This run uses the ASAP7 PDK with modified .lib files. The gates' delay, capacitance and power values were changed, so the results differ from those of the original ASAP7. The other PDK files (.lef, .gds, wire RC) are unchanged.

[config.mk]
export PLATFORM = asap7
export DESIGN_NAME = inst_loader
export DESIGN_NICKNAME = d
export VERILOG_FILES = /design/src/rtl/inst_loader_pkg.sv /design/src/rtl/inst_loader.sv
export SDC_FILE = /design/constraint.sdc
export NUM_CORES = 1
export LEC_CHECK = 0
export BC_NLDM_LIB_FILES = /design/modified/asap7sc7p5t_AO_RVT_FF_nldm_211120.lib /design/modified/asap7sc7p5t_INVBUF_RVT_FF_nldm_220122.lib /design/modified/asap7sc7p5t_OA_RVT_FF_nldm_211120.lib /design/modified/asap7sc7p5t_SIMPLE_RVT_FF_nldm_211120.lib /design/modified/asap7sc7p5t_SEQ_RVT_FF_nldm_220123.lib
export BUFFER_PORTS_ARGS = -buffer_cell BUFx2_ASAP7_75t_R
export CAP_MARGIN = 5
export CORE_MARGIN = 2.5
export CORE_UTILIZATION = 50
export CORNER = BC
export DETAILED_ROUTE_END_ITERATION = 10
export PLACE_DENSITY = 0.76
export SLEW_MARGIN = 20
export SYNTH_ARGS = -nofsm -noshare
export SYNTH_HDL_FRONTEND = slang
export SYNTH_SLANG_ARGS = --single-unit
[constraint.sdc]
# times in ps, capacitances in fF
create_clock -name clock -period 320 [get_ports clock]
set_input_delay 0 -clock clock [delete_from_list [all_inputs] [get_ports clock]]
set_output_delay 0 -clock clock [all_outputs]
set_load 5 [all_outputs]
[src/rtl/inst_loader_pkg.sv]
// Shared definitions for the instruction loader: default widths, the
// word-count limit and the state encoding.
package inst_loader_pkg;

  // Default instruction memory geometry (1024 x 32-bit words).
  localparam int ADDR_W_DEF = 10;
  localparam int DATA_W_DEF = 32;
  localparam int MAX_WORDS  = 1 << ADDR_W_DEF;

  // Loader state encoding, kept as plain constants so older code that
  // compares raw state bits keeps working.
  localparam logic [2:0] ST_IDLE   = 3'd0;
  localparam logic [2:0] ST_LOAD   = 3'd1;
  localparam logic [2:0] ST_VERIFY = 3'd2;
  localparam logic [2:0] ST_DONE   = 3'd3;
  localparam logic [2:0] ST_ERROR  = 3'd4;

  // True when a load may be (re)started from the given state.
  function automatic logic is_restartable(input logic [2:0] st);
    return (st == ST_IDLE) || (st == ST_DONE) || (st == ST_ERROR);
  endfunction

endpackage

[src/rtl/inst_loader.sv]
// Instruction loader: streams words from a valid/ready source into the
// instruction memory, reads them back to confirm the running checksum, and
// holds the processor frozen until the image is known to be good.
module inst_loader
  import inst_loader_pkg::*;
#(
  parameter int ADDR_W = ADDR_W_DEF,
  parameter int DATA_W = DATA_W_DEF
) (
  input  logic              clock,
  input  logic              reset,
  input  logic              start,
  input  logic [ADDR_W:0]   word_count,
  input  logic              in_valid,
  input  logic [DATA_W-1:0] in_data,
  output logic              in_ready,
  output logic              imem_we,
  output logic [ADDR_W-1:0] imem_addr,
  output logic [DATA_W-1:0] imem_wdata,
  input  logic [DATA_W-1:0] imem_rdata,
  output logic              cpu_hold,
  output logic              busy,
  output logic              done,
  output logic              error,
  output logic [DATA_W-1:0] checksum
);

  // Largest legal word count: the whole memory.
  localparam logic [ADDR_W:0] MAX_CNT = {1'b1, {ADDR_W{1'b0}}};

  logic [2:0]        state_reg, state_next;
  logic [ADDR_W-1:0] wr_ptr_reg;
  logic [ADDR_W-1:0] rd_ptr_reg;
  logic [ADDR_W:0]   count_reg;
  logic [DATA_W-1:0] checksum_reg;
  logic [DATA_W-1:0] verify_sum_reg;

  logic              start_ok;
  logic              range_ok;
  logic              transfer;
  logic              wr_last;
  logic              rd_last;
  logic [DATA_W-1:0] verify_sum_new;

  assign start_ok       = start && is_restartable(state_reg);
  assign range_ok       = (word_count != '0) && (word_count <= MAX_CNT);
  // Reset kills any handshake in the same cycle so nothing is written.
  assign transfer       = (state_reg == ST_LOAD) && in_valid && !reset;
  // Pointers are compared against count-1 at full width, so a full-memory
  // load ends at the top address and the pointer wrap is harmless.
  assign wr_last        = ({1'b0, wr_ptr_reg} == (count_reg - 1'b1));
  assign rd_last        = ({1'b0, rd_ptr_reg} == (count_reg - 1'b1));
  assign verify_sum_new = verify_sum_reg + imem_rdata;

  // Next-state selection for the load / verify sequence.
  always_comb begin
    state_next = state_reg;
    case (state_reg)
      ST_IDLE, ST_DONE, ST_ERROR: begin
        if (start_ok) begin
          state_next = range_ok ? ST_LOAD : ST_ERROR;
        end
      end
      ST_LOAD: begin
        if (transfer && wr_last) begin
          state_next = ST_VERIFY;
        end
      end
      ST_VERIFY: begin
        if (rd_last) begin
          state_next = (verify_sum_new == checksum_reg) ? ST_DONE : ST_ERROR;
        end
      end
      default: state_next = ST_IDLE;
    endcase
  end

  // State, pointers and running sums.
  always_ff @(posedge clock) begin
    if (reset) begin
      state_reg      <= ST_IDLE;
      wr_ptr_reg     <= '0;
      rd_ptr_reg     <= '0;
      count_reg      <= '0;
      checksum_reg   <= '0;
      verify_sum_reg <= '0;
    end else begin
      state_reg <= state_next;
      case (state_reg)
        ST_IDLE, ST_DONE, ST_ERROR: begin
          // A rejected start leaves the previous checksum visible.
          if (start_ok && range_ok) begin
            wr_ptr_reg     <= '0;
            rd_ptr_reg     <= '0;
            count_reg      <= word_count;
            checksum_reg   <= '0;
            verify_sum_reg <= '0;
          end
        end
        ST_LOAD: begin
          if (transfer) begin
            wr_ptr_reg   <= wr_ptr_reg + 1'b1;
            checksum_reg <= checksum_reg + in_data;
          end
        end
        ST_VERIFY: begin
          rd_ptr_reg     <= rd_ptr_reg + 1'b1;
          verify_sum_reg <= verify_sum_new;
        end
        default: ;
      endcase
    end
  end

  // Memory port and handshake: writes go straight through in the accepting
  // cycle; read-back walks rd_ptr; elsewhere the port is parked at zero.
  always_comb begin
    in_ready   = (state_reg == ST_LOAD) && !reset;
    imem_we    = transfer;
    imem_addr  = '0;
    imem_wdata = '0;
    if (state_reg == ST_LOAD) begin
      imem_addr  = wr_ptr_reg;
      imem_wdata = in_data;
    end else if (state_reg == ST_VERIFY) begin
      imem_addr  = rd_ptr_reg;
    end
  end

  // Status flags derived from the current state.
  always_comb begin
    cpu_hold = (state_reg != ST_DONE);
    busy     = (state_reg == ST_LOAD) || (state_reg == ST_VERIFY);
    done     = (state_reg == ST_DONE);
    error    = (state_reg == ST_ERROR);
    checksum = checksum_reg;
  end

endmodule

[asap7_excerpts/config.mk]
# Excerpt of asap7/config.mk
# The design's config.mk overrides what is set with ?=.
export DONT_USE_CELLS          = *x1p*_ASAP7* *xp*_ASAP7*
export DONT_USE_CELLS          += SDF* ICG*
export IO_PLACER_H             ?= M4
export IO_PLACER_V             ?= M5
export MIN_ROUTING_LAYER       ?= M2
export MIN_CLK_ROUTING_LAYER   ?= M4
export MAX_ROUTING_LAYER       ?= M7
[asap7_excerpts/tech.lef]
# Excerpt of asap7/lef/asap7_tech_1x_201209.lef
LAYER M1
  TYPE ROUTING ;
  DIRECTION VERTICAL ;
  PITCH 0.036 ;
  WIDTH 0.018 ;
END M1
LAYER M2
  TYPE ROUTING ;
  DIRECTION HORIZONTAL ;
  WIDTH 0.018 ;
  PITCH 0.045 0.036 ;
END M2
LAYER M3
  TYPE ROUTING ;
  DIRECTION VERTICAL ;
  PITCH 0.036 ;
  WIDTH 0.018 ;
END M3
LAYER M4
  TYPE ROUTING ;
  DIRECTION HORIZONTAL ;
  PITCH 0.048 ;
  WIDTH 0.024 ;
END M4
LAYER M5
  TYPE ROUTING ;
  DIRECTION VERTICAL ;
  PITCH 0.048 ;
  WIDTH 0.024 ;
END M5
LAYER M6
  TYPE ROUTING ;
  DIRECTION HORIZONTAL ;
  PITCH 0.064 ;
  WIDTH 0.032 ;
END M6
LAYER M7
  TYPE ROUTING ;
  DIRECTION VERTICAL ;
  PITCH 0.064 ;
  WIDTH 0.032 ;
  TYPE ROUTING ;
  DIRECTION VERTICAL ;
END M7
# Excerpt of asap7/lef/asap7sc7p5t_28_R_1x_220121a.lef
SITE asap7sc7p5t
  CLASS CORE ;
  SIZE 0.054 BY 0.270 ;
END asap7sc7p5t
[asap7_excerpts/setRC.tcl]
# Excerpt of asap7/setRC.tcl
# kohm/um and fF/um, for estimates until the routed wires are extracted.
set_layer_rc -layer M2 -resistance 4.62311E-02 -capacitance 1.84542E-01
set_layer_rc -layer M3 -resistance 3.63251E-02 -capacitance 1.53955E-01
set_layer_rc -layer M4 -resistance 2.03083E-02 -capacitance 1.89434E-01
set_layer_rc -layer M5 -resistance 1.93005E-02 -capacitance 1.71593E-01
set_layer_rc -layer M6 -resistance 1.18619E-02 -capacitance 1.76146E-01
set_layer_rc -layer M7 -resistance 1.25311E-02 -capacitance 1.47030E-01
set_wire_rc -signal -resistance 3.23151E-02 -capacitance 1.73323E-01
set_wire_rc -clock -resistance 5.13971E-02 -capacitance 1.44549E-01
[asap7_excerpts/modified/cells.lib]
/* modified .lib (not the original values) */
/* Excerpt of the modified library that the flow read. Cells: for some kinds of gate, the type with
   the most instances after synthesis of the first run. Some cells of the worst setup path after
   layout of the first run are included. Some of that path's arcs have their delay table, with only
   the index points near the path's slews and loads. Where several tables fit an arc's edges, the
   slowest sets its delay; tables that set no delay on this path are left out. Further tables are
   examples, with their first few index points only. All files have the units and conditions of the
   first. Everything else is left out. */
/* /design/modified/asap7sc7p5t_AO_RVT_FF_nldm_211120.lib (modified) */
library (asap7sc7p5t_AO_RVT_FF_nldm_211120) {
  delay_model : table_lookup;
  capacitive_load_unit (1,ff);
  leakage_power_unit : "1pW";
  time_unit : "1ps";
  voltage_unit : "1V";
  nom_voltage : 0.77;
  lu_table_template (delay_template_7x7_x1) {
    variable_1 : input_net_transition;
    variable_2 : total_output_net_capacitance;
  }
  cell (AO21x1_ASAP7_75t_R) {
    area : 0.08748;
    leakage_power () {
      value : 76.274;
    }
    pin (Y) {
      direction : output;
      function : "(A1 * A2) + (B)";
    }
    pin (A1) {
      direction : input;
      capacitance : 0.465006;
    }
    pin (A2) {
      direction : input;
      capacitance : 0.47563;
    }
    pin (B) {
      direction : input;
      capacitance : 0.475847;
    }
  }
  cell (AOI211x1_ASAP7_75t_R) {
    area : 0.17496;
    pin (Y) {
      direction : output;
      function : "(!A1 * !B * !C) + (!A2 * !B * !C)";
      timing () {
        related_pin : "A1";
        timing_sense : negative_unate;
        timing_type : combinational;
        cell_fall (delay_template_7x7_x1) {
          index_1 ("10, 20");
          index_2 ("1.44, 2.88, 5.76, 11.52");
          values ( \
            "9.0858, 12.63, 19.5708, 33.4125", \
            "10.2565, 13.788, 20.7802, 34.6468" \
          );
        }
      }
    }
    pin (A1) {
      direction : input;
      capacitance : 0.686827;
    }
    pin (A2) {
      direction : input;
      capacitance : 0.74775;
    }
    pin (B) {
      direction : input;
      capacitance : 0.731305;
    }
    pin (C) {
      direction : input;
      capacitance : 0.79476;
    }
  }
}
/* /design/modified/asap7sc7p5t_INVBUF_RVT_FF_nldm_220122.lib (modified) */
library (asap7sc7p5t_INVBUF_RVT_FF_nldm_211120) {
  lu_table_template (delay_template_7x7_x1) {
    variable_1 : input_net_transition;
    variable_2 : total_output_net_capacitance;
  }
  cell (BUFx2_ASAP7_75t_R) {
    area : 0.0729;
    leakage_power () {
      value : 93.9369;
    }
    pin (Y) {
      direction : output;
      function : "A";
      timing () {
        related_pin : "A";
        timing_sense : positive_unate;
        timing_type : combinational;
        cell_rise (delay_template_7x7_x1) {
          index_1 ("5, 10");
          index_2 ("1.44, 2.88, 5.76");
          values ( \
            "13.0897, 15.4487, 19.6318", \
            "14.6625, 17.0155, 21.2012" \
          );
        }
      }
    }
    pin (A) {
      direction : input;
      capacitance : 0.461634;
    }
  }
  cell (INVx1_ASAP7_75t_R) {
    area : 0.04374;
    leakage_power () {
      value : 36.204;
    }
    pin (Y) {
      direction : output;
      function : "!A";
      timing () {
        related_pin : "A";
        timing_sense : negative_unate;
        timing_type : combinational;
        cell_fall (delay_template_7x7_x1) {
          index_1 ("10, 20");
          index_2 ("0.72, 1.44");
          values ( \
            "4.78745, 6.42874", \
            "6.02753, 8.22976" \
          );
        }
      }
    }
    pin (A) {
      direction : input;
      capacitance : 0.519624;
    }
  }
}
/* /design/modified/asap7sc7p5t_OA_RVT_FF_nldm_211120.lib (modified) */
library (asap7sc7p5t_OA_RVT_FF_nldm_211120) {
  lu_table_template (delay_template_7x7_x1) {
    variable_1 : input_net_transition;
    variable_2 : total_output_net_capacitance;
  }
  cell (OA211x2_ASAP7_75t_R) {
    area : 0.11664;
    pin (Y) {
      direction : output;
      function : "(A1 * B * C) + (A2 * B * C)";
      timing () {
        related_pin : "A1";
        timing_sense : positive_unate;
        timing_type : combinational;
        cell_fall (delay_template_7x7_x1) {
          index_1 ("5, 10");
          index_2 ("2.88, 5.76");
          values ( \
            "26.3848, 31.1575", \
            "27.4887, 32.2576" \
          );
        }
      }
    }
    pin (A1) {
      direction : input;
      capacitance : 0.454579;
    }
    pin (A2) {
      direction : input;
      capacitance : 0.479152;
    }
    pin (B) {
      direction : input;
      capacitance : 0.367094;
    }
    pin (C) {
      direction : input;
      capacitance : 0.375699;
    }
  }
  cell (OA21x2_ASAP7_75t_R) {
    area : 0.10206;
    leakage_power () {
      value : 131.416;
    }
    pin (Y) {
      direction : output;
      function : "(A1 * B) + (A2 * B)";
    }
    pin (A1) {
      direction : input;
      capacitance : 0.51942;
    }
    pin (A2) {
      direction : input;
      capacitance : 0.544732;
    }
    pin (B) {
      direction : input;
      capacitance : 0.53451;
    }
  }
}
/* /design/modified/asap7sc7p5t_SIMPLE_RVT_FF_nldm_211120.lib (modified) */
library (asap7sc7p5t_SIMPLE_RVT_FF_nldm_250407) {
  lu_table_template (delay_template_7x7) {
    variable_1 : input_net_transition;
    variable_2 : total_output_net_capacitance;
  }
  power_lut_template (power_template_7x7) {
    variable_1 : input_transition_time;
    variable_2 : total_output_net_capacitance;
  }
  cell (AND2x2_ASAP7_75t_R) {
    area : 0.08748;
    cell_leakage_power : 87.7339;
    leakage_power () {
      value : 87.7339;
    }
    pin (Y) {
      direction : output;
      function : "(A * B)";
      internal_power () {
        related_pin : "B";
        rise_power (power_template_7x7) {
          index_1 ("5, 10");
          index_2 ("1.44, 2.88, 5.76");
          values ( \
            "0.531276, 0.549017, 0.566093", \
            "0.523243, 0.53875, 0.557554" \
          );
        }
      }
    }
    pin (A) {
      direction : input;
      capacitance : 0.576838;
    }
    pin (B) {
      direction : input;
      capacitance : 0.588551;
    }
  }
  cell (AND4x1_ASAP7_75t_R) {
    area : 0.10206;
    pin (Y) {
      direction : output;
      function : "(A * B * C * D)";
      timing () {
        related_pin : "D";
        timing_sense : positive_unate;
        timing_type : combinational;
        cell_rise (delay_template_7x7) {
          index_1 ("5, 10, 20");
          index_2 ("1.44, 2.88, 5.76");
          values ( \
            "21.985, 26.3429, 33.8985", \
            "22.5198, 26.8722, 34.4307", \
            "23.4555, 27.8046, 35.3665" \
          );
        }
      }
    }
    pin (A) {
      direction : input;
      capacitance : 0.670742;
    }
    pin (B) {
      direction : input;
      capacitance : 0.626136;
    }
    pin (C) {
      direction : input;
      capacitance : 0.624353;
    }
    pin (D) {
      direction : input;
      capacitance : 0.642657;
    }
  }
  cell (MAJx2_ASAP7_75t_R) {
    area : 0.13122;
    cell_leakage_power : 79.4298;
    leakage_power () {
      value : 79.4298;
    }
    pin (Y) {
      direction : output;
      function : "(A * B) + (A * C) + (B * C)";
      timing () {
        related_pin : "C";
        timing_sense : positive_unate;
        timing_type : combinational;
        when : "(A * !B)";
        cell_rise (delay_template_7x7) {
          index_1 ("20, 40, 80");
          index_2 ("1.44, 2.88, 5.76");
          values ( \
            "21.382, 24.1278, 28.8108", \
            "24.4803, 27.2806, 32.0293", \
            "28.844, 31.7385, 36.5739" \
          );
        }
      }
    }
    pin (A) {
      direction : input;
      capacitance : 0.475264;
    }
    pin (B) {
      direction : input;
      capacitance : 0.900504;
    }
    pin (C) {
      direction : input;
      capacitance : 0.775483;
    }
  }
  cell (NAND2x1_ASAP7_75t_R) {
    area : 0.08748;
    cell_leakage_power : 58.4182;
    leakage_power () {
      value : 58.4182;
    }
    pin (Y) {
      direction : output;
      function : "(!A) + (!B)";
      timing () {
        related_pin : "A";
        timing_sense : negative_unate;
        timing_type : combinational;
        cell_rise (delay_template_7x7) {
          index_1 ("5, 10");
          index_2 ("0.72, 1.44");
          values ( \
            "6.9019, 8.68391", \
            "8.36064, 10.1533" \
          );
        }
      }
    }
    pin (A) {
      direction : input;
      capacitance : 0.992662;
    }
    pin (B) {
      direction : input;
      capacitance : 0.994106;
    }
  }
  cell (NOR2x1_ASAP7_75t_R) {
    area : 0.08748;
    cell_leakage_power : 39.4507;
    leakage_power () {
      value : 39.4507;
    }
    pin (Y) {
      direction : output;
      function : "(!A * !B)";
      timing () {
        related_pin : "A";
        timing_sense : negative_unate;
        timing_type : combinational;
        cell_rise (delay_template_7x7) {
          index_1 ("5, 10, 20");
          index_2 ("0.72, 1.44, 2.88");
          values ( \
            "6.38392, 8.16131, 11.6376", \
            "7.53061, 9.36473, 12.8585", \
            "9.00791, 11.1947, 15.0768" \
          );
        }
      }
    }
    pin (A) {
      direction : input;
      capacitance : 0.751714;
    }
    pin (B) {
      direction : input;
      capacitance : 0.761891;
    }
  }
  cell (OR3x1_ASAP7_75t_R) {
    area : 0.08748;
    cell_leakage_power : 48.7805;
    leakage_power () {
      value : 48.7805;
    }
    pin (Y) {
      direction : output;
      function : "(A) + (B) + (C)";
      timing () {
        related_pin : "A";
        timing_sense : positive_unate;
        timing_type : combinational;
        cell_rise (delay_template_7x7) {
          index_1 ("5, 10, 20");
          index_2 ("0.72, 1.44");
          values ( \
            "7.589, 9.17024", \
            "8.65807, 10.2413", \
            "10.1183, 11.7244" \
          );
        }
      }
    }
    pin (A) {
      direction : input;
      capacitance : 0.594862;
    }
    pin (B) {
      direction : input;
      capacitance : 0.558;
    }
    pin (C) {
      direction : input;
      capacitance : 0.588104;
    }
  }
  cell (XNOR2x2_ASAP7_75t_R) {
    area : 0.16038;
    cell_leakage_power : 101.881;
    leakage_power () {
      value : 101.881;
    }
    pin (Y) {
      direction : output;
      function : "(A * B) + (!A * !B)";
      timing () {
        related_pin : "A";
        timing_sense : non_unate;
        timing_type : combinational;
        cell_rise (delay_template_7x7) {
          index_1 ("5, 10, 20");
          index_2 ("1.44, 2.88");
          values ( \
            "16.7956, 18.6322", \
            "17.7315, 19.5724", \
            "19.3694, 21.2081" \
          );
        }
      }
      internal_power () {
        related_pin : "B";
        rise_power (power_template_7x7) {
          index_1 ("5, 10");
          index_2 ("1.44, 2.88, 5.76");
          values ( \
            "1.16595, 1.18435, 1.19996", \
            "1.15481, 1.17211, 1.18868" \
          );
        }
      }
    }
    pin (A) {
      direction : input;
      capacitance : 0.85497;
    }
    pin (B) {
      direction : input;
      capacitance : 0.801329;
    }
  }
}
/* /design/modified/asap7sc7p5t_SEQ_RVT_FF_nldm_220123.lib (modified) */
library (asap7sc7p5t_SEQ_RVT_FF_nldm_220123) {
  lu_table_template (delay_template_7x7) {
    variable_1 : input_net_transition;
    variable_2 : total_output_net_capacitance;
  }
  power_lut_template (passive_power_template_7x1) {
    variable_1 : input_transition_time;
  }
  cell (DFFHQNx1_ASAP7_75t_R) {
    area : 0.2916;
    leakage_power () {
      value : 78.363;
    }
    pin (QN) {
      direction : output;
      function : "IQN";
      timing () {
        related_pin : "CLK";
        timing_sense : non_unate;
        timing_type : rising_edge;
        cell_rise (delay_template_7x7) {
          index_1 ("20, 40");
          index_2 ("0.72, 1.44");
          values ( \
            "41.302, 44.9353", \
            "45.3413, 48.9812" \
          );
        }
      }
    }
    pin (CLK) {
      direction : input;
      capacitance : 0.438488;
      internal_power () {
        when : "(!D * !QN)";
        fall_power (passive_power_template_7x1) {
          index_1 ("5, 10, 20");
          values ( \
            "0.401466, 0.398225, 0.395341" \
          );
        }
      }
    }
    pin (D) {
      direction : input;
      capacitance : 0.521934;
    }
    ff (IQN,IQNN) {
      clocked_on : "CLK";
      next_state : "!D";
    }
  }
}
(results with the modified .lib)
# After elaboration in Yosys (flattened, before gate mapping)
# Index checks and enable logic that the tools add are counted.
# word_totals
input_bits	79
rom_bits	0
reg_bits	98
latchBits	0
word_cells	62
mem_count	0
ram_bits	0
# classes
n_mul	0
n_mux	17
n_eq_ne	13
reduce_logical	20
n_lt_le_gt_ge	1
shifts	0
n_div	0
n_bitwise	0
add_sub_neg	5
# ops
cell	count
32-bit one-hot mux with 2 select lines	2
32-bit two-way mux	3
32-bit adder	2
10-bit two-way mux	4
10-bit one-hot mux with 2 select lines	2
32-bit equality test	1
10-bit by 11-bit equality test with 1-bit output	2
10-bit by 1-bit adder with 10-bit output (second input constant)	2
3-bit two-way mux	5
11-bit less-or-equal comparator (second input constant)	1
11-bit nonzero test	1
11-bit by 1-bit subtractor with 11-bit output (second input constant)	1
3-bit one-hot mux with 3 select lines	1
2-bit inequality test (second input constant)	4
1-bit logical AND	7
3-bit by 2-bit equality test with 1-bit output (second input constant)	2
3-bit AND reduction	2
2-bit AND reduction	2
2-bit nonzero test	2
3-bit by 1-bit equality test with 1-bit output (second input constant)	1
3-bit equality test (second input constant)	1
3-bit zero test	1
1-bit logical OR	3
3-bit by 2-bit inequality test with 1-bit output (second input constant)	1
other kinds (3)	3

# Logic depth before layout (Yosys ltp)
# Gate-level depths: netlist of the first run.
# depth
ltp_word	7
depth_mapped	14
depth_no_buf	13

# Worst setup path after synthesis of the first run
# No wires, ideal clock.
# synth_timing
kind	reg-to-reg
start	register verify_sum_reg[0]
end	register state_reg[0]
synth_period_minus_slack_ps	316.9
t_arrival_ps	300.5
stages_incl_launch_ff	14
path_buffers	0
path_slack_ps	3.1
cell_sequence	DFFHQNx1 > INVx1 > AND2x2 > FAx1 > MAJx2 > AOI211x1 > OA21x2 > OA211x2 > OA31x2 > XNOR2x2 > AND5x1 > AND4x1 > AND4x1 > OA21x2
# synth_via
elab_chain_cells	5
# synth_lines
item	line	source
start, declared	inst_loader.sv:36	logic [DATA_W-1:0] verify_sum_reg;
start signal, assigned	inst_loader.sv:108	verify_sum_reg <= verify_sum_new;
32-bit adder	inst_loader.sv:53	assign verify_sum_new = verify_sum_reg + imem_rdata;
32-bit equality test	inst_loader.sv:71	state_next = (verify_sum_new == checksum_reg) ? ST_DONE : ST_ERROR;
3-bit two-way mux	inst_loader.sv:71	
3-bit two-way mux	inst_loader.sv:70	if (rd_last) begin
3-bit one-hot mux with 3 select lines	inst_loader.sv:58	case (state_reg)
end signal, assigned	inst_loader.sv:88	state_reg <= state_next;
end, declared	inst_loader.sv:31	logic [2:0] state_reg, state_next;
# Every way passes these cells. The select of a mux whose other input is x is not followed.
# A chain may end at the register's enable or synchronous reset.

# Worst setup path in the final report of the first run
# Same ends and word-level chain as after synthesis.

# Cells and area after synthesis of the first run, for the excerpt's cell types
# synth_cell_usage
cell	count	total_area_um2
XNOR2x2	145	23.255
AND2x2	138	12.072
INVx1	129	5.642
DFFHQNx1	98	28.577
BUFx2	88	6.415
OA21x2	86	8.777
AO21x1	86	7.523
NAND2x1	86	7.523
OR3x1	70	6.124
NOR2x1	62	5.424
OA211x2	56	6.532
MAJx2	22	2.887
AND4x1	17	1.735
AOI211x1	12	2.100
types not in the excerpt (30)	343	42.559
all cells	1438	167.145

# Worst setup path after layout of the first run, arc by arc
# Extracted parasitics: loads include the wires, and delays are computed at the effective capacitance, not at the whole load.
# layout_launch
kind	reg-to-reg
launch_clock_arrival_ps	50.8
# layout_path_arcs
cell	arc	edges	input_wire_delay_ps	input_transition_ps	fanout	load_cap_fF	cell_delay_ps	out_arrival_ps
DFFHQNx1	CLK->QN	rise->rise	0.0	20.8	2	1.21	43.9	94.7
INVx1	A->Y	rise->fall	0.1	17.1	2	1.23	7.1	101.8
AND2x2	A->Y	fall->fall	0.1	8.5	1	1.68	14.7	116.7
FAx1	A->CON	fall->rise	0.1	7.1	2	1.46	19.6	136.4
MAJx2	C->Y	rise->rise	0.1	33.7	2	1.39	23.4	159.9
AOI211x1	A1->Y	rise->fall	0.1	10.2	5	3.41	13.8	173.8
OA21x2	A1->Y	fall->fall	0.2	24.5	2	1.77	22.6	196.7
OA211x2	A1->Y	fall->fall	0.1	9.7	4	3.85	28.8	225.6
OA31x2	A2->Y	fall->fall	0.6	18.7	2	1.87	21.6	247.8
XNOR2x2	A->Y	fall->rise	0.2	11.5	1	1.05	17.4	265.4
AND5x1	D->Y	rise->rise	0.1	6.2	1	1.25	27.5	293.1
AND4x1	D->Y	rise->rise	0.2	13.5	2	1.66	23.4	316.6
AND4x1	C->Y	rise->rise	0.2	14.5	2	1.62	23.4	340.3
OA21x2	A1->Y	rise->rise	0.3	15.2	1	0.59	18.1	358.6
# layout_capture
t_arrival_ps	358.7
required_ps	366.2
path_slack_ps	7.5

(results with the modified .lib)
==> results of run 1 <==
routing by layer:
layer	share of wire, %	vias to the layer above	global-route usage (%)	wire length (um)
M7	0	-	0	0
M6	0.11	0	0	5
M5	3.3	4	2.49	154
M4	13	131	3.49	603
M3	48	989	20.8	2240
M2	36	7908	22.2	1670
M1	-	5542	-	-
per-stage QoR:
stage	power, uW	hold WS, ps	setup WS [ps]	std cells	cell area (um2)
floorplan	1670	5.06	3.11	1438	167
global placement	1880	22.5	5.41	1659	178
detailed placement	1890	22.8	0.685	1659	178
CTS	2210	0.208	3.19	1847	193
global route	2300	1.13	-1.38	1851	193
finish	2220	2.55	7.52	1851	193
layout by cell type, fill, tap and decap left out, types with 70 or more instances in the layout:
| cell type | instances |
|---|---|
| AO21x1 | 86 |
| BUFx2 | 330 |
| AND2x2 | 138 |
| OA21x2 | 86 |
| NAND2x1 | 86 |
| DFFHQNx1 | 98 |
| INVx1 | 129 |
| AND3x1 | 77 |
| OR3x1 | 70 |
| XNOR2x2 | 145 |
kinds of logic (layout without fill, tap and decap cells):
logic type               count (synthesis)  after routing
XOR/XNOR                               171            171
adder cells (fa/ha/maj)                 24             24
buffers and inverters                  219            500
AND/OR/NAND/NOR                        542            542
AO/OA/AOI/OAI                          384            384
flip-flops                              98             98
tightest hold or removal path, stage by stage:
cell and delay (ps):
BUFx2 10, BUFx2 13, XNOR2x2 16, XNOR2x2 14, OA22x2 13, NOR2x1 5
cell type report:
type                    count  area [um2]  area share, %
well taps                 132        3.85           1.99
clock buffers              11        1.47          0.763
repair buffers            355        26.4           13.7
flip-flops and latches     98        28.6           14.8
clock inverters             5       0.875          0.453
inverters                 129        5.64           2.92
multi-input cells        1121         126           65.4
final timing paths:
| check | slack, ps | cells after the start | start | to |
|---|---|---|---|---|
| setup reg to reg | 8 | 13 | verify_sum_reg[0] | state_reg[0] |
| hold / removal | 3 | 6 | imem_rdata[30] | verify_sum_reg[30] |
| setup / recovery | 8 | 13 | verify_sum_reg[0] | state_reg[0] |
| hold reg to reg | 42 | 1 | rd_ptr_reg[8] | rd_ptr_reg[8] |
timing repair:
item	in CTS	in global routing
endpoints found under the hold margin	80	0
gates resized for setup	0	0
hold buffers	172	0
setup buffers	0	4
setup endpoints to repair	0	2
power groups by stage:
stage,combinational (uW),clock [uW],sequential (uW)
after floorplan,1310,0,363
after global placement,1490,0,390
after detailed placement,1500,0,391
after CTS,1560,272,381
after global routing,1630,284,386
final,1570,271,382
==> results.txt, run 1 <==
- For this configuration, the core starts out at a cell density of 51.5%.
- Number of diodes added for antenna fixing: 0
- Count of standard-cell rows: 66
- The cell sitting at the root of the clock tree is a BUFx4.
* Fraction of final layout cells sized beyond drive strength 1: 52.6%
- Max-cap violations in this run came to 0.
- Proportion of netlist area held by the largest area contributor: 17.1%
- Clock tree synthesis found a total of 98 sinks.
* Clock group share of total power: 12.2%
- The count of buffers added on input and output ports is 158.
* Post-synthesis adder-cell area fraction: 1.97%
- Yosys warning count: 1
- Max clock buf depth: 2
- STA classifies the critical path startpoint as a flop.
- In this run the static leakage power is 0.121 uW.
* Fillers: 1741
- Ys async rst share: 0%
- The area growth from synthesis to layout is 15.5%.
- Routed wire length: 4670 um
- Final setup fails: 0
- Critical-path cell list: INVx1 -> AND2x2 -> FAx1 -> MAJx2 -> AOI211x1 -> OA21x2 -> OA211x2 -> OA31x2 -> XNOR2x2 -> AND5x1 -> AND4x1 -> AND4x1 -> OA21x2
- Simple-gate share of the synthesized area: 30.0%
* Part of the total power dissipated in combinational logic: 70.6%
* Remaining global-route overflow: 0
- Number of ports placed on the die boundary: 159
* Worst min-delay path category: in2reg
- Worst setup path class: reg2reg
* Die extent in x: 23.3 um
- On the critical path the largest part of the delay comes from compound AO/OA/AOI/OAI gates.
- Largest fanout on the critical path: 5
- In the final design database the tool counted 1795 nets.
- The most used flip-flop cell after synthesis is DFFHQNx1.
* Sum of buffers and inverters on the critical path: 1
- After detailed routing, the average wire length per cell comes to 2.52 um.
* Std-Cell Core Area: 324 um2
- Iteration count of the initial detailed-routing pass: 4
- The number of pins with negative max-slew slack in the final report came to 0.
* Nature of the critical path endpoint: flop
- Of the total synthesized cell area, the portion taken by XOR and XNOR cells is 16.4%.
* Number of H-tree branching levels: 3
- Yosys instantiated no cell more often than XNOR2x2.
- Summed over all nets, the half-perimeter wirelength after detailed placement is 3530 um.
* Count of unresolved DRC violations after routing: 0
* Share of total power consumed by net switching: 49.0%
- Critical path arrival: 359 ps
- The number of global-route vias before repair is 13200.
- Setup Skew: 5.50 ps
- Routability congestion estimate: 0.606
- Final count of hold timing violations: 0
* Pwr per Cell Area: 11500 mW/mm2
- Global router's overall resource usage: 10.1%
* Number of buffers created by CTS: 9
- Detailed-route vias per instance: 7.87
* Top cell types by occurrence after synthesis: XNOR2x2, AND2x2, INVx1, DFFHQNx1, BUFx2
- Clock Pin Slew Worst Setup and Hold Paths: 26 ps
- The analysis attributes to net switching a power of 1090 uW.
- The die covers 542 um2.
- Sequential cells burn 17.2% of the power.
* Wire length of the first global-routing pass: 7030 um
- Entering global routing, the biggest net connects 54 pins.
- Sequential cells were found to cover 17.1% of the synthesized design area.
- By area, the combinational part of the netlist is dominated by simple AND/OR/NAND/NOR gates.
* Final worst path period share: 97.6%
* Worst relative slew slack: 57.8%
* Remaining antenna violation count after routing: 0
- Top post-synthesis cells by area: DFFHQNx1, XNOR2x2, AND2x2
- Maximum cell stage delay along the critical path: 44 ps
- Netlist area before placement: 167 um2
* Top cell type by total area after synthesis: DFFHQNx1
* Count of cell types in the netlist: 44
* Status: finished clean
- The synthesized netlist devotes 27.1% of its cell area to compound gates.
- Average instance area after synthesis: 0.116 um2
- Clock tree from TritonCTS: done
- Utilization after layout: 59.5%
- The floorplan step set the die height to 23.3 um.
- The later pin in the worst-skew pair is clocked with a latency of 54 ps.
- When the netlist entered floorplanning its net count stood at 1519.
- The detailed router finished its first iteration with 324 violations.
- Shortest period the worst path allows: 312 ps
* Total number of vias: 14600
* Peak supply drop: 0.00433 V
* Top achievable clock speed: 3200 MHz
- Critical path data required time: 366 ps
- Transition time of the tightest slew-check pin: 135 ps
- Master of the slowest instance on the critical path: DFFHQNx1
- Register bit total from synthesis: 98
* Post-Synthesis Cells: 1438
* Internal Power: 1130 uW
- Summed over all failing endpoints, the final setup total negative slack is 0 ps.
No activity file was read; power rests on OpenSTA's default activity.
==> inputs of run 2 (changes only) <==
--- a/config.mk
+++ b/config.mk
@@ -9,10 +9,10 @@
 export BUFFER_PORTS_ARGS = -buffer_cell BUFx2_ASAP7_75t_R
 export CAP_MARGIN = 5
 export CORE_MARGIN = 2.5
-export CORE_UTILIZATION = 50
+export CORE_UTILIZATION = 35
 export CORNER = BC
 export DETAILED_ROUTE_END_ITERATION = 10
-export PLACE_DENSITY = 0.76
+export PLACE_DENSITY = 0.57
 export SLEW_MARGIN = 20
 export SYNTH_ARGS = -nofsm -noshare
 export SYNTH_HDL_FRONTEND = slang
(results with the modified .lib)
==> run 2 against run 1 <==
Effect of this change: highest routed layer is now M5; register-to-register slack worse by 4 ps; largest power group unchanged; global-route usage is 2.2 points lower; clock power is 15% higher; maximum frequency is 1.2% lower; critical path depth is 1 higher; final cell count is 2.4% lower; sequential cell count stayed put; design area is 2.1% lower; largest cell class unchanged.
==> results.txt, run 2 (synthesis results as in run 1) <==
- The number of rows in the core area came to 80 (+21%).
- The critical path data required time came to 358 ps (-9 ps).
* Nature of the critical path endpoint: flop
- The number of fill cells is 2395 (+38%).
- The pin count of the biggest net entering global routing was 54 (unchanged).
- The register clock-pin slew on the reported worst setup and hold paths is 16 ps (-10 ps).
- The worst hold-check slack came to 2.20 ps (-0.344 ps).
- Largest fanout on the critical path: 2 (-3)
- The routed wire length was 4940 um (+5.7%).
- The amount of wire on M4 after detailed routing was 428 um (-29%).
* Remaining antenna violation count after routing: 0 (unchanged)
- Number of ports placed on the die boundary: 159 (unchanged)
- The total die area came to 721 um2 (+33%).
- The power per cell area is 11900 mW/mm2 (+3.3%).
- The run finished with clean final reports.
- HPWL after detailed placement: 3820 um (+8.2%)
- IO Port Bufs: 158 (unchanged)
- Setup Skew: 3.32 ps (-2.18 ps)
* Detailed-route vias per instance: 7.83 (-0.55%)
- Routed M2 length: 1890 um (+13%)
* PnR Total Power: 2250 uW (+1.1%)
- Skew-Pair Late Insertion Delay: 46 ps (-8 ps)
- Final setup fails: 0 (unchanged)
- The via total after detailed routing was 14100 (-3.0%).
- Critical path launch point type: flop
- In the layout the commonest cells are BUFx2, XNOR2x2, AND2x2.
- Starting utilization of the core area: 35.6% (-16 points)
* Max clock buf depth: 2 (unchanged)
- The number of hold violations in the final report came to 0 (unchanged).
* Maxcap violations: 0 (unchanged)
- Iteration count of the initial detailed-routing pass: 5 (+1)
* Clock tree from TritonCTS: done
- The count of inserted antenna diode cells came to 0 (unchanged).
- Die extent in x: 26.9 um (+15%)
* Layout overhead on the synthesized area: 13.1%
- The number of DRC violations after detailed routing was 0 (unchanged).
- Fraction of final layout cells sized beyond drive strength 1: 50.5% (-2.1 points)
- The setup path with the least slack is of type reg2reg.
- The final weighted congestion in routability-driven placement came to 0.589 (-2.8%).
* Avg WL per Cell: 2.73 um (+8.4%)
- The die outline height was 26.9 um (+15%).
* Std-Cell Core Area: 470 um2 (+45%)
- Worst min-delay path category: in2reg
* M3 wire length: 2410 um (+7.7%)
- Signal routing reaches up to M5.
- The clock period minus final worst setup slack was 316 ps (+3.68 ps).
- Final worst path period share: 98.8% (+1.1 points)
- Transition time of the tightest slew-check pin: 147 ps (+11.9 ps)
* Number of DRC violations after detailed-routing iteration 0: 278 (-14%)
- Setup repair after global routing could not meet its margin everywhere.
- The headroom to the max-slew limit was 54.1% (-3.7 points).
- Most frequent standard cell in the layout excluding fill and tap cells: BUFx2
- The number of buffers created by CTS was 9 (unchanged).
- Peak supply drop: 0.00534 V (+23%)
- Top achievable clock speed: 3160 MHz (-1.2%)
- Global router's overall resource usage: 7.89% (-2.2 points)
- Final #Nets: 1722 (-4.1%)
- Number of H-tree branching levels: 3 (unchanged)
- Wire length of the first global-routing pass: 7220 um (+2.6%)
- Critical path arrival: 354 ps (-5 ps)
* Sink count of the clock tree: 98 (unchanged)
* Via count of the first global-routing pass: 12600 (-4.7%)
- The number of pins with negative max-slew slack in the final report was 0 (unchanged).
- The reported leakage power is 0.117 uW (-3.1%).
- Remaining global-route overflow: 0 (unchanged)
* Root cell of the clock tree: BUFx8
- Gates resized, CTS repair: 0 (unchanged)
==> run 2: cell count changes in the layout (fill, tap and decap cells not counted), sizes merged <==
cell / delta
BUF: -73
==> run 2: critical path, stage by stage (launching register included) <==
cell and delay [ps]:
DFFHQNx1 42, INVx1 6, AND2x2 14, FAx1 20, BUFx3 18, XNOR2x2 19
XNOR2x2 17, XNOR2x2 19, OR3x1 17, NOR3x1 9, AND5x1 29, AND5x1 28
AND4x1 25, AND4x1 24, OA21x2 18
==> run 2: cell type report <==
class / instances / area (um2) / share of cell area (%)
inverter: 129 / 5.64 / 2.99
multi-input combinational: 1121 / 126 / 66.8
clock inverter: 5 / 0.773 / 0.409
tap: 160 / 4.67 / 2.47
timing repair buffer: 282 / 21.0 / 11.1
sequential: 98 / 28.6 / 15.1
clock buffer: 11 / 2.13 / 1.13
==> run 2: what timing repair did <==
action                                 4_1_cts  5_1_grt
setup buffers                                0        2
endpoints found under the hold margin       51        0
setup endpoints to repair                    0        2
hold buffers                                97        0
==> run 2: path summary, 6_finish.rpt <==
check	start	end	slack, ps	depth (start not counted)
setup / recovery	verify_sum_reg[0]	state_reg[0]	4	14
hold / removal	in_data[31]	checksum[31]	2	5
setup reg to reg	verify_sum_reg[0]	state_reg[0]	4	14
hold reg to reg	rd_ptr_reg[7]	rd_ptr_reg[7]	42	1
==> run 2: per-layer routing <==
metal	up-vias	GRT usage, %
M7	-	0
M6	0	0
M5	0	2.26
M4	130	2.73
M3	740	16.2
M2	7874	17.1
M1	5397	-
==> run 2: metrics by stage <==
step	utilization (%)	setup TNS [ps]	setup WS [ps]	area, um2	instances
CTS	40.2	0	4.47	189	1804
detailed placement	38.0	0	0.214	179	1691
finish	40.2	0	3.84	189	1806
global route	40.2	-6.18	-3.36	189	1806
global placement	38.0	0	3.83	179	1691
floorplan	-	0	3.11	167	1438
==> run 2: power by group <==
| part | internal (uW) | leakage (uW) | switching (uW) |
|---|---|---|---|
| sequential | 314 | 0.00838 | 69.0 |
| clock | 138 | 0.00258 | 176 |
| combinational | 708 | 0.106 | 841 |
==> inputs of run 3 (changes only) <==
--- a/config.mk
+++ b/config.mk
@@ -5,6 +5,7 @@
 export SDC_FILE = /design/constraint.sdc
 export NUM_CORES = 1
 export LEC_CHECK = 0
+export ABC_AREA = 1
 export BC_NLDM_LIB_FILES = /design/modified/asap7sc7p5t_AO_RVT_FF_nldm_211120.lib /design/modified/asap7sc7p5t_INVBUF_RVT_FF_nldm_220122.lib /design/modified/asap7sc7p5t_OA_RVT_FF_nldm_211120.lib /design/modified/asap7sc7p5t_SIMPLE_RVT_FF_nldm_211120.lib /design/modified/asap7sc7p5t_SEQ_RVT_FF_nldm_220123.lib
 export BUFFER_PORTS_ARGS = -buffer_cell BUFx2_ASAP7_75t_R
 export CAP_MARGIN = 5
@@ -12,7 +13,7 @@
 export CORE_UTILIZATION = 35
 export CORNER = BC
 export DETAILED_ROUTE_END_ITERATION = 10
-export PLACE_DENSITY = 0.57
+export PLACE_DENSITY = 0.61
 export SLEW_MARGIN = 20
 export SYNTH_ARGS = -nofsm -noshare
 export SYNTH_HDL_FRONTEND = slang
(results with the modified .lib)
==> run 3 against run 2 <==
Effect of this change: final cell count increased by 24%; synthesized area is 12% higher; utilization is 0.14 points lower; clock skew up 0.35 ps; count of clock-buffer cells in the layout did not move; die area is 9.4% higher; clock power decreased by 5%; design area rose by 11%; first-iteration DRC count is 36% lower; register-to-register slack better by 59 ps; global-route usage shrank 0.29 points; largest power group unchanged.
==> results.txt, run 3 <==
* Status: finished clean
- Final count of hold timing violations: 0 (unchanged)
- Worst-case setup slack after placement: 57.2 ps (+56.9 ps)
- Most used DFF post-synth: DFFHQNx1
- Seq pwr share: 17.3% (+0.2 points)
* Part of the total power dissipated in combinational logic: 69.5% (+0.5 points)
* Final setup fails: 0 (unchanged)
- The async set-reset flop share out of synthesis is 0% (unchanged).
- The post-CTS setup buffer count is 0 (unchanged).
- Top post-synthesis cells by area: AOI21x1, DFFHQNx1, NOR2x1
* Clock group share of total power: 13.2% (-0.8 points)
* Most frequent cells in the layout: INVx1, NOR2x1, AOI21x1
* Most frequent standard cell in the layout excluding fill and tap cells: INVx1
- The fraction of the cycle the final worst path needs was 80.5% (-18 points).
- The routed wire length is 5040 um (+2.0%).
* Proportion of netlist area held by the largest area contributor: 17.1% (-0.032 points)
- The overall die width is 28.1 um (+4.6%).
- Post-Syn Nets: 1924 (+27%)
- The worst hold path begins at in_data[19].
* WHS Endpoint: checksum[19]
* Number of buffers created by CTS: 9 (unchanged)
- Setup Skew: 3.67 ps (+0.353 ps)
- Fraction of the yosys area taken by sequential cells: 15.3% (-1.8 points)
- Final max-slew violation count: 0 (unchanged)
- Detailed-route vias per instance: 6.67 (-15%)
- The clock sink count is 98 (unchanged).
* Root cell of the clock tree: BUFx8
- Worst hold path stage count: 6 (+1)
- Final #Nets: 2146 (+25%)
- Pwr per Cell Area: 10700 mW/mm2 (-9.7%)
- Top cell types by occurrence after synthesis: INVx1, NOR2x1, AOI21x1, NAND2x1, DFFHQNx1
- HPWL after detailed placement: 4240 um (+11%)
- The maximum level of the CTS H-tree is 3 (unchanged).
- The count of port buffers added during placement is 158 (unchanged).
- STA classifies the critical path startpoint as a flop.
* Skew-Pair Late Insertion Delay: 45 ps (about the same)
- Avg WL per Cell: 2.25 um (-18%)
* Routability congestion estimate: 0.605 (+2.7%)
- The pin count of the biggest net entering global routing is 30 (-44%).
- The number of global-route vias before repair came to 14200 (+13%).
- The initial detailed-routing violation count came to 178 (-36%).
- Average instance area after synthesis: 0.101 um2 (-13%)
- Gates resized, CTS repair: 0 (unchanged)
- The count of inserted antenna diode cells is 0 (unchanged).
- The count of placed standard cells in the final layout, fillers left out is 2236 (+24%).
- The worst-path maximum fanout is 4 (+2).
- Remaining global-route overflow: 0 (unchanged)
- The count of TritonRoute iterations in the first routing pass came to 4 (-1).
- Setup repair after global routing left no endpoint under its margin.
- The core area is 522 um2 (+11%).
* Nature of the critical path endpoint: flop
- The transition time at the pin with the least slew margin was 133 ps (-14.0 ps).
- Starting utilization of the core area: 35.8% (+0.21 points)
* Peak supply drop: 0.00509 V (-4.8%)
- The count of distinct cell types in the synthesized netlist was 36 (-18%).
- The register clock-pin slew on the reported worst setup and hold paths came to 15 ps (about the same).
- PnR Total Power: 2240 uW (about the same)
- Summed negative setup slack over all endpoints: 0 ps (unchanged)
- Share of total power consumed by net switching: 56.7% (+8.4 points)
* Leak Pwr: 0.120 uW (+2.0%)
- Height of the die: 28.1 um (+4.6%)
- Netlist area before placement: 187 um2 (+12%)
* Top cell type by total area after synthesis: AOI21x1
- Clock tree from TritonCTS: done
* Total number of vias: 14900 (+5.4%)
- The arrival time at the worst endpoint was 300 ps (-54 ps).
- Count of unresolved DRC violations after routing: 0 (unchanged)
* Fraction of final layout cells sized beyond drive strength 1: 27.3% (-23 points)
* Post-placement cell count: 2128 (+26%)
- Maxcap violations: 0 (unchanged)
- The residual antenna-violating net count after detailed routing was 0 (unchanged).
* Global router's overall resource usage: 7.60% (-0.29 points)
* Internal Power: 971 uW (-16%)
* Number of cell instances on the worst register-to-register path: 19 (+5)
- Worst reg2reg path endpoint: state_reg[1]
- The startpoint identified for the worst register-to-register timing path is verify_sum_reg[0].
- The headroom to the max-slew limit was 58.5% (+4.4 points).
- The fmax was 3880 MHz (+23%).
- Count of standard-cell rows: 84 (+5.0%)
* Final worst-path setup slack: 62.5 ps (+58.6 ps)
* Flop2flop setup slack: 62 ps (+59 ps)
- Layout overhead on the synthesized area: 12.0%
- Shortest period the worst path allows: 258 ps (-58.6 ps)
- The total number of yosys warnings came to 1 (unchanged).
* Critical path data required time: 362 ps (+5 ps)
- In this run the worst hold path is classified as in2reg.
* Wire length of the first global-routing pass: 7570 um (+4.9%)
* Worst setup path class: reg2reg
- The total die area came to 789 um2 (+9.4%).
- Post-Synthesis Cells: 1843 (+28%)
- Net switching power: 1270 uW (+17%)
- By instance count, the leading cell after synthesis is INVx1.
- Register bit total from synthesis: 98 (unchanged)
- Number of ports placed on the die boundary: 159 (unchanged)
- The maximum count of clock buffers along a single path is 2 (unchanged).
==> run 3: cell types whose count changed in the layout (fill, tap and decap cells not counted), moves of 49 or more <==
cell,before,now
AND2x2,138,34
AOI21x1,36,273
INVx1,129,473
NAND2x1,86,155
NOR2x1,62,315
OA211x2,56,7
OR3x1,70,0
XNOR2x2,145,54
==> run 3: logic make-up (layout without fill, tap and decap cells) <==
kind of cell | Yosys count | count (layout) | share of synthesized area (%)
simple gates | 572 | 572 | 27.9
buf+inv | 544 | 769 | 14.1
compound gates | 509 | 509 | 32.4
xor+xnor | 113 | 113 | 9.74
flops | 98 | 98 | 15.3
fa+ha+maj | 7 | 7 | 0.570
==> run 3: power groups by stage <==
stage               Clock (uW)  Sequential (uW)  Combinational, uW
finish                     297              387               1560
global route               312              393               1650
CTS                        302              387               1570
detailed placement           0              396               1530
global placement             0              394               1520
floorplan                    0              379               1310
==> run 3: repair_timing <==
| action | 4_1_cts | 5_1_grt |
|---|---|---|
| hold buffers | 94 | 0 |
| endpoints found under the hold margin | 50 | 0 |
| setup endpoints to repair | 0 | 0 |
==> run 3: worst max path at each step <==
stage / start / endpoint / slack (ps) / cells after the start
floorplan: verify_sum_reg[0] / state_reg[2] / 79 / 19
global placement: verify_sum_reg[0] / state_reg[2] / 60 / 19
detailed placement: verify_sum_reg[0] / state_reg[2] / 57 / 19
CTS: verify_sum_reg[0] / state_reg[1] / 61 / 19
global route: verify_sum_reg[0] / state_reg[2] / 47 / 19
finish: verify_sum_reg[0] / state_reg[1] / 62 / 19
==> run 3: routing by layer <==
metal	up-vias	wire length (um)	global-route usage (%)
M1	6103	-	-
M2	8047	1900	16.3
M7	-	0	0
M4	141	395	1.92
M3	615	2520	16.2
M5	0	219	2.13
M6	0	0	0
==> run 3: stage by stage <==
| stage | utilization [%] | hold slack, ps | instance area, um2 |
|---|---|---|---|
| floorplan | - | -0.876 | 187 |
| global placement | 38.2 | 14.1 | 200 |
| detailed placement | 38.2 | 14.2 | 200 |
| CTS | 40.1 | 0.0935 | 209 |
| global route | 40.1 | 1.21 | 209 |
| finish | 40.1 | 2.85 | 209 |
==> run 3: final cells by class <==
type,count,area (um2)
Clock buffer,11,2.13
Sequential cell,98,28.6
Fill cell,2785,313
Timing Repair Buffer,261,19.2
Inverter,494,21.9
Multi-Input combinational cell,1201,132
Clock inverter,3,0.496
Tap cell,168,4.90
==> run 3: worst max-delay path: stages, from the launching register on <==
cell      delay, ps
DFFHQNx1         45
INVx1             9
AND2x2           15
FAx1             55
XOR2x2           25
AOI21x1           4
NAND2x1           8
AOI21x1           4
INVx1             5
AOI21x1           4
NAND2x1           9
NOR2x1            7
NAND2x1           8
AOI211x1          5
INVx1             6
AOI211x1          4
NAND2x1          13
NOR3x1           14
AOI21x1           8
NOR2x2            6
